<file path="src/rtl/interface_pkg.sv">
// Shared types and helpers for the operand request/response channel.
package interface_pkg;

  typedef enum logic [1:0] {
    OP_ADD = 2'd0,
    OP_SUB = 2'd1,
    OP_AND = 2'd2,
    OP_XOR = 2'd3
  } op_t;

  localparam int unsigned StatsWidth = 16;
  localparam int unsigned MaxWidth   = 64;

  // Operates at MaxWidth; callers keep the low bits of their own width. Carries and
  // borrows only move upward, so the truncated result is exact modulo 2^width.
  function automatic logic [MaxWidth-1:0] calc_c(input op_t                 op,
                                                 input logic [MaxWidth-1:0] a,
                                                 input logic [MaxWidth-1:0] b);
    logic [MaxWidth-1:0] c;
    unique case (op)
      OP_ADD:  c = a + b;
      OP_SUB:  c = a - b;
      OP_AND:  c = a & b;
      OP_XOR:  c = a ^ b;
      default: c = '0;
    endcase
    return c;
  endfunction

endpackage

</file>
<file path="src/rtl/interface_sync_fifo.sv">
// First-word fall-through synchronous FIFO with a count register; read data is zero when empty.
module interface_sync_fifo #(
  parameter int unsigned Width = 8,
  parameter int unsigned Depth = 4,
  localparam int unsigned PtrW = $clog2(Depth),
  localparam int unsigned CntW = $clog2(Depth + 1)
) (
  input  logic             clk_i,
  input  logic             rst_i,
  input  logic             push_i,
  input  logic             pop_i,
  input  logic [Width-1:0] wdata_i,
  output logic [Width-1:0] rdata_o,
  output logic             empty_o,
  output logic             full_o,
  output logic [CntW-1:0]  count_o
);

  logic [Width-1:0] mem_q [Depth];
  logic [PtrW-1:0]  wr_ptr_q, rd_ptr_q;
  logic [CntW-1:0]  count_q;
  logic             push_en, pop_en;

  assign empty_o = (count_q == '0);
  assign full_o  = (count_q == CntW'(Depth));
  assign count_o = count_q;
  assign push_en = push_i && !full_o;
  assign pop_en  = pop_i && !empty_o;
  assign rdata_o = empty_o ? '0 : mem_q[rd_ptr_q];

  always_ff @(posedge clk_i) begin
    if (push_en) begin
      mem_q[wr_ptr_q] <= wdata_i;
    end
  end

  // Pointers are exactly log2(Depth) bits, so increments wrap on their own.
  always_ff @(posedge clk_i) begin
    if (rst_i) begin
      wr_ptr_q <= '0;
      rd_ptr_q <= '0;
      count_q  <= '0;
    end else begin
      if (push_en) wr_ptr_q <= wr_ptr_q + 1'b1;
      if (pop_en)  rd_ptr_q <= rd_ptr_q + 1'b1;
      unique case ({push_en, pop_en})
        2'b10:   count_q <= count_q + 1'b1;
        2'b01:   count_q <= count_q - 1'b1;
        default: count_q <= count_q;
      endcase
    end
  end

endmodule

</file>
<file path="src/rtl/interface_responder.sv">
// Responder end of the operand channel: one compute stage feeding a response FIFO.
// Optional response counter port enabled by INTERFACE_RESPONDER_STATS_EN.
module interface_responder
  import interface_pkg::*;
#(
  parameter int unsigned ParamA = 8,
  parameter int unsigned Depth  = 4
) (
  input  logic                  i_clk,
  input  logic                  i_rst,
  input  logic                  i_req_valid,
  output logic                  o_req_ready,
  input  logic [ParamA-1:0]     i_req_a,
  input  logic [ParamA-1:0]     i_req_b,
  input  logic [1:0]            i_req_op,
  output logic                  o_rsp_valid,
  input  logic                  i_rsp_ready,
`ifdef INTERFACE_RESPONDER_STATS_EN
  output logic [StatsWidth-1:0] o_rsp_count,
`endif
  output logic [ParamA-1:0]     o_rsp_c
);

  localparam int unsigned CntW = $clog2(Depth + 1);

  logic                req_fire, rsp_fire;
  logic                stage_valid_q;
  logic [ParamA-1:0]   stage_c_q;
  logic [CntW-1:0]     inflight_q, inflight_d;
  logic                req_ready_q;
  logic                fifo_empty, fifo_full;
  logic [CntW-1:0]     fifo_count;
  logic [MaxWidth-1:0] a_ext, b_ext, c_ext;

  assign req_fire    = i_req_valid && req_ready_q;
  assign rsp_fire    = o_rsp_valid && i_rsp_ready;
  assign o_req_ready = req_ready_q;
  assign o_rsp_valid = !fifo_empty;

  always_comb begin
    a_ext = '0;
    b_ext = '0;
    a_ext[ParamA-1:0] = i_req_a;
    b_ext[ParamA-1:0] = i_req_b;
    c_ext = calc_c(op_t'(i_req_op), a_ext, b_ext);
  end

  if (ParamA < MaxWidth) begin : g_c_hi
    logic unused_c_hi;
    assign unused_c_hi = ^c_ext[MaxWidth-1:ParamA];
  end

  // Stage plus FIFO occupancy; ready comes from a register so i_rsp_ready never reaches it.
  always_comb begin
    inflight_d = inflight_q;
    unique case ({req_fire, rsp_fire})
      2'b10:   inflight_d = inflight_q + 1'b1;
      2'b01:   inflight_d = inflight_q - 1'b1;
      default: inflight_d = inflight_q;
    endcase
  end

  always_ff @(posedge i_clk) begin
    if (i_rst) begin
      stage_valid_q <= 1'b0;
      stage_c_q     <= '0;
      inflight_q    <= '0;
      req_ready_q   <= 1'b1;
    end else begin
      stage_valid_q <= req_fire;
      if (req_fire) stage_c_q <= c_ext[ParamA-1:0];
      inflight_q    <= inflight_d;
      req_ready_q   <= (inflight_d < CntW'(Depth));
    end
  end

  interface_sync_fifo #(
    .Width (ParamA),
    .Depth (Depth)
  ) u_rsp_fifo (
    .clk_i   (i_clk),
    .rst_i   (i_rst),
    .push_i  (stage_valid_q && !fifo_full),
    .pop_i   (rsp_fire),
    .wdata_i (stage_c_q),
    .rdata_o (o_rsp_c),
    .empty_o (fifo_empty),
    .full_o  (fifo_full),
    .count_o (fifo_count)
  );

  logic unused_fifo_count;
  assign unused_fifo_count = ^fifo_count;

`ifdef INTERFACE_RESPONDER_STATS_EN
  logic [StatsWidth-1:0] rsp_count_q;

  always_ff @(posedge i_clk) begin
    if (i_rst) begin
      rsp_count_q <= '0;
    end else if (rsp_fire) begin
      rsp_count_q <= rsp_count_q + 1'b1;
    end
  end

  assign o_rsp_count = rsp_count_q;
`endif

endmodule

</file>
<file path="config.mk">
export PLATFORM = ihp-sg13g2
export DESIGN_NAME = interface_responder
export DESIGN_NICKNAME = d
export VERILOG_FILES = /design/src/rtl/interface_pkg.sv /design/src/rtl/interface_sync_fifo.sv /design/src/rtl/interface_responder.sv
export SDC_FILE = /design/constraint.sdc
export NUM_CORES = 1
export LEC_CHECK = 0
export BUFFER_PORTS_ARGS = -buffer_cell sg13g2_buf_2
export CAP_MARGIN = 30
export CORE_MARGIN = 20
export CORE_UTILIZATION = 64
export CTS_BUF_LIST = sg13g2_buf_4 sg13g2_buf_8 sg13g2_buf_16
export DETAILED_ROUTE_END_ITERATION = 8
export PLACE_DENSITY = 0.87
export SKIP_CTS_REPAIR_TIMING = 1
export SYNTH_ARGS = -nofsm -noshare
export SYNTH_HDL_FRONTEND = slang
export SYNTH_SLANG_ARGS = --single-unit
</file>
<file path="constraint.sdc">
create_clock -name i_clk -period 4.6 [get_ports i_clk]
set_clock_uncertainty 0.15 [all_clocks]
set_input_delay 0.92 -clock i_clk [delete_from_list [all_inputs] [get_ports i_clk]]
set_output_delay 0.92 -clock i_clk [all_outputs]
set_load 0.005 [all_outputs]
</file>
# Yosys cells after proc, flatten, opt, wreduce, memory -nomap -nowiden
# Memories as Yosys holds them, arrays and structs flattened. A register that Yosys moved wholly into a read port is not among the register bits.
# Cells that the tools add are included.
[totals]
regBits = 20
ramBits = 32
output_inout_bits = 10
word_cells = 45
mem_count = 1
[mem_list]
columns = ["memory", "depth", "word_bits", "read_ports", "rd_ports_with_merged_regs", "wr", "line", "text"]
rows = [
  ["u_rsp_fifo.mem_q", 4, 8, 1, 1, 1, "interface_sync_fifo.sv:19", "logic [Width-1:0] mem_q [Depth];"],
]
[classes]
addsub = 8
order_cmp = 1
eq_ne = 8
mux = 8
n_bitwise = 2
n_reduce_logical = 10
[op_table]
columns = ["operator", "count"]
rows = [
  ["$pmux W8 S4", 1],
  ["$pmux W3 S2", 2],
  ["$add A8 B8 Y8", 1],
  ["$and A8 B8 Y8", 1],
  ["$eq A2 B2 Y1 const B", 4],
  ["$mux W8", 1],
  ["$sub A8 B8 Y8", 1],
  ["$xor A8 B8 Y8", 1],
  ["$add A3 B1 Y3 const B", 2],
  ["$eq A2 B1 Y1 const B", 3],
  ["$sub A3 B1 Y3 const B", 2],
  ["$logic_and A1 B1 Y1", 5],
  ["$add A2 B1 Y2 const B", 2],
  ["$mux W2", 2],
  ["$eq A3 B3 Y1 const B", 1],
  ["$logic_not A3 Y1", 1],
  ["$lt A3 B3 Y1 const B", 1],
  ["$logic_not A1 Y1", 2],
  ["$logic_not A2 Y1", 1],
  ["$mux W1", 2],
  ["$reduce_bool A2 Y1", 1],
]

# Depth between registers and ports, before layout
[depth]
word_depth = 6
depth_mapped = 10

# Cells and area by module
# A second synthesis with hierarchy kept.
[unflattened]
hier_cells = 333
hier_area_um2 = 5941.9
[modules_own_cells]
columns = ["mod", "n_inst", "cells_each", "area_per_inst_um2"]
rows = [
  ["interface_sync_fifo", 1, 143, 3525.4],
  ["interface_responder", 1, 190, 2416.5],
]

# Worst setup path after synthesis
# No wires, ideal clock.
[synth_timing]
kind = "input to register"
from = "in i_req_op[0]"
to = "reg stage_c_q[7]"
setup_time_ns = 0.127
arrival_ns = 2.056
setup_slack_ns = 2.267
cell_stages = 10
n_path_buf = 1
path_cell_list = "buf_8 nor2b_2 nor3_1 a22oi_1 nand3_1 a221oi_1 o21ai_1 a21oi_2 mux2_1 o21ai_1"
[synth_between]
elab_chain_len = 2
[synth_lines]
columns = ["element", "line", "text"]
rows = [
  ["from (decl)", "interface_responder.sv:15", "input logic [1:0] i_req_op,"],
  ["$eq A2 B2 Y1, or another cell as far along", "interface_pkg.sv:20", "unique case (op)"],
  ["$pmux W8 S4 *", "interface_pkg.sv:20", ""],
  ["to (signal assigned)", "interface_responder.sv:71", "if (req_fire) stage_c_q <= c_ext[ParamA-1:0];"],
  ["to (decl)", "interface_responder.sv:28", "logic [ParamA-1:0] stage_c_q;"],
]
# Mark *: on every way between the ends. The rest lies on a longest branch, timed or not.
# A chain may end at the register's enable or synchronous reset.

# Worst setup path in the final report
[layout_timing]
from = "in i_req_op[1]"
to = "reg stage_c_q[6]"
# Same word-level chain as after synthesis.

==> summary.md <==
| Metric | Value |
|---|---|
| Max-fanout violation count | `0` |
| Post-route antenna net violation count | `0` |
| Core Rows | `24` |
| Post-route clock period utilization | `52.30%` |
| Sequential area share after synthesis | `45.78%` |
| Switching power | `0.2695 mW` |
| Core area | `8578 um^2` |
| Final min period | `2406 ps` |
| Sequential share of power | `64.6%` |
| Worst skew pair latency | `230 ps` |
| Final WL | `9057 um` |
| Post-Layout Cell Count | `427` |
| Status | `completed` |
| Gpl congestion | `0.5189` |
| RSZ-0062 raised after global routing | `no` |
| FF+latch count, synth | `54` |
| WS Path Type | `in2reg` |
| P&R area growth vs syn | `13.44%` |
| GR Util Metal2 | `19.83%` |
| Die area | `18230 um^2` |
| H-tree Lvls | `3` |
| Final hold vios | `0` |
| Initial core utilization | `67.36%` |
| Fmax | `0.4157 GHz` |
| Max Cap Violations | `0` |
| Worst slew margin | `83.53%` |
| WP data required | `4560 ps` |
| TritonCTS buffer count | `9` |
| Final setup margin | `2194 ps` |
| Largest net degree at the start of global routing | `9` |
| Vias | `2459` |
| Setup violators final | `0` |
| Nets | `449` |
| Num Clock Sinks | `54` |
| Hold Worst Slack | `140.6 ps` |
| GRT Residual Overflow | `0` |
| Yosys Warn Count | `1` |
| Total Routing Usage GR | `7.196%` |
| Post-Syn Area | `5779 um^2` |
| Maximum VDD drop | `1.773 mV` |
| Gr busiest metal | `Metal2` |
| Syn Area/Cell | `17.41 um^2` |
| IO Count | `32` |
| Worst-Margin Slew | `413.1 ps` |
| Dpl ws | `1981 ps` |
| Drt wl/cell | `21.21 um` |
| Post-Syn Instances | `332` |
| First-pass GRT wire length | `14770 um` |
| Tapcell Cnt | `0` |
| Metal4 Use GR | `0.05247%` |
| Pwr/cell area | `198.5 nW/um^2` |
| HPWL reported at the end of detailed placement | `7203 um` |
| Clock power share | `12.9%` |
| Arr. time, crit path | `2360 ps` |
| LEAKAGE | `162.3 nW` |
| Metal3 GRT Util | `10.14%` |
| CTS tree | `built` |
| Clk buf depth | `2` |
| P_int | `1.032 mW` |
| Critical path startpoint category | `input port` |
| Aggregate negative setup slack | `0 ps` |
| Library cells used by synthesis | `31` |
| Layout cell share with drive strength beyond 1 | `10.77%` |
| Antenna cells | `0` |
| Part of the power in combinational logic | `22.5%` |
| DRC viols | `0` |
| CP endpoint kind | `flop` |
| 1st-iter DRT viols | `132` |
| Clock transition at path regs | `50 ps` |
| Dpl cells | `416` |
| Worst hold path type | `reg2reg` |
| Port bufs | `31` |
| Initial antenna violation count | `0` |
| Vias in the first global route | `2502` |
| Die X | `135.0 um` |
| DIE HEIGHT | `135.0 um` |
| Max FO, Critical Path | `6` |
| Max-slew violation count | `0` |
| Sw Ratio | `20.70%` |
| Vias per inst | `5.759` |
| Root Buffer | `buf_4` |
| DRT Pass-1 Iters | `4` |
## stage by stage
stage | cell area (um^2) | total power [mW] | util [%]
after floorplan | 6164 | 1.064 | -
after global placement | 6414 | 1.129 | 74.77
after detailed placement | 6414 | 1.143 | 74.77
after CTS | 6555 | 1.307 | 76.42
after global routing | 6555 | 1.359 | 76.42
final | 6555 | 1.302 | 76.42
## power groups by stage
| stage | clock (mW) | sequential [mW] | combinational [mW] |
|---|---|---|---|
| detailed placement | 0 | 0.851 | 0.292 |
| floorplan | 0 | 0.821 | 0.243 |
| global route | 0.186 | 0.850 | 0.323 |
| global placement | 0 | 0.845 | 0.284 |
| CTS | 0.171 | 0.842 | 0.294 |
| finish | 0.168 | 0.841 | 0.293 |
## cell families (layout without fill, tap and decap cells)
family / count (synthesis) / after routing / share of synthesized area [%]
and+or+nand+nor: 118 / 118 / 17.49
muxes: 39 / 39 / 15.01
DFF: 54 / 54 / 45.78
buffers and inverters: 30 / 72 / 3.831
xor gates and xnor gates: 32 / 32 / 8.038
other: 1 / 54 / 0.1256
AOI/OAI and AO/OA: 58 / 58 / 9.731
## area by class of cell
cell class | count | area, um^2
clock buffers | 9 | 130.6
clock inverters | 2 | 10.89
repair buffers | 46 | 390.1
multi-input cells | 247 | 2905
fillers | 366 | 2023
flip-flops and latches | 54 | 2645
inverters | 15 | 81.65
tie cells | 54 | 391.9
## synthesized netlist by cell type
master	number	area, um^2
nand3_1	13	117.9
mux2_1	31	562.5
inv_1	15	81.65
and2_1	7	63.50
and3_1	1	12.70
nand2b_2	1	14.52
o21ai_1	31	281.2
nor4_1	1	10.89
mux4_1	8	304.8
nand4_1	1	10.89
a221oi_1	3	43.55
a21o_1	2	25.40
nand2_1	33	239.5
nor2b_2	1	12.70
dfrbpq_1	54	2645
xor2_1	14	203.2
nor3_2	3	48.99
or2_1	4	36.29
nor2b_1	11	99.79
nor3_1	9	81.65
nand3b_1	3	38.10
buf_8	1	23.59
buf_4	2	29.03
tiehi	1	7.258
a21oi_1	17	154.2
a21oi_2	1	14.52
nor2_1	27	196.0
xnor2_1	18	261.3
nand2b_1	3	27.22
buf_1	12	87.09
a22oi_1	4	43.39
## path summary, 6_finish.rpt
check | startpoint | endpoint | cells after the start | slack [ps]
max | i_req_op[1] | stage_c_q[6] | 11 | 2190
min | u_rsp_fifo.mem_q[3][7] | u_rsp_fifo.mem_q[3][7] | 2 | 140
max reg2reg | u_rsp_fifo.count_o[0] | u_rsp_fifo.mem_q[0][5] | 5 | 3100
min reg2reg | u_rsp_fifo.mem_q[3][7] | u_rsp_fifo.mem_q[3][7] | 2 | 140
## flip-flops by register name (all words and copies together) (netlist names), named ones only
| name | flops |
|---|---|
| u_rsp_fifo.rd_ptr_q | 2 |
| o_req_ready | 1 |
| stage_valid_q | 1 |
| stage_c_q | 8 |
| u_rsp_fifo.mem_q | 32 |
| u_rsp_fifo.wr_ptr_q | 2 |
| inflight_q | 3 |
| u_rsp_fifo.count_o | 3 |
## critical path, cell delays in order
cell and delay [ps]:
buf_2 80, buf_1 130, nor2b_2 120, nor3_1 60
a22oi_1 160, nand3_1 150, a221oi_1 210, o21ai_1 160
a21oi_2 120, mux2_1 170, nor3_1 70
## cells in the final DEF, fill, tap and decap left out, types with 17 or more instances in the layout
cell type / netlist / routed
a21oi_1: 17 / 17
buf_2: 0 / 31
dfrbpq_1: 54 / 54
inv_1: 15 / 17
mux2_1: 31 / 31
nand2_1: 33 / 33
nor2_1: 27 / 27
o21ai_1: 31 / 31
tiehi: 1 / 54
xnor2_1: 18 / 18
## metal layers
metal,routed length [um],up-vias,share of wire (%)
Metal5,0,-,0
Metal4,183,0,2.0
Metal3,3615,54,40
Metal2,5258,1075,58
Metal1,-,1330,-
Note: power is estimated with default switching activity, not from simulation.
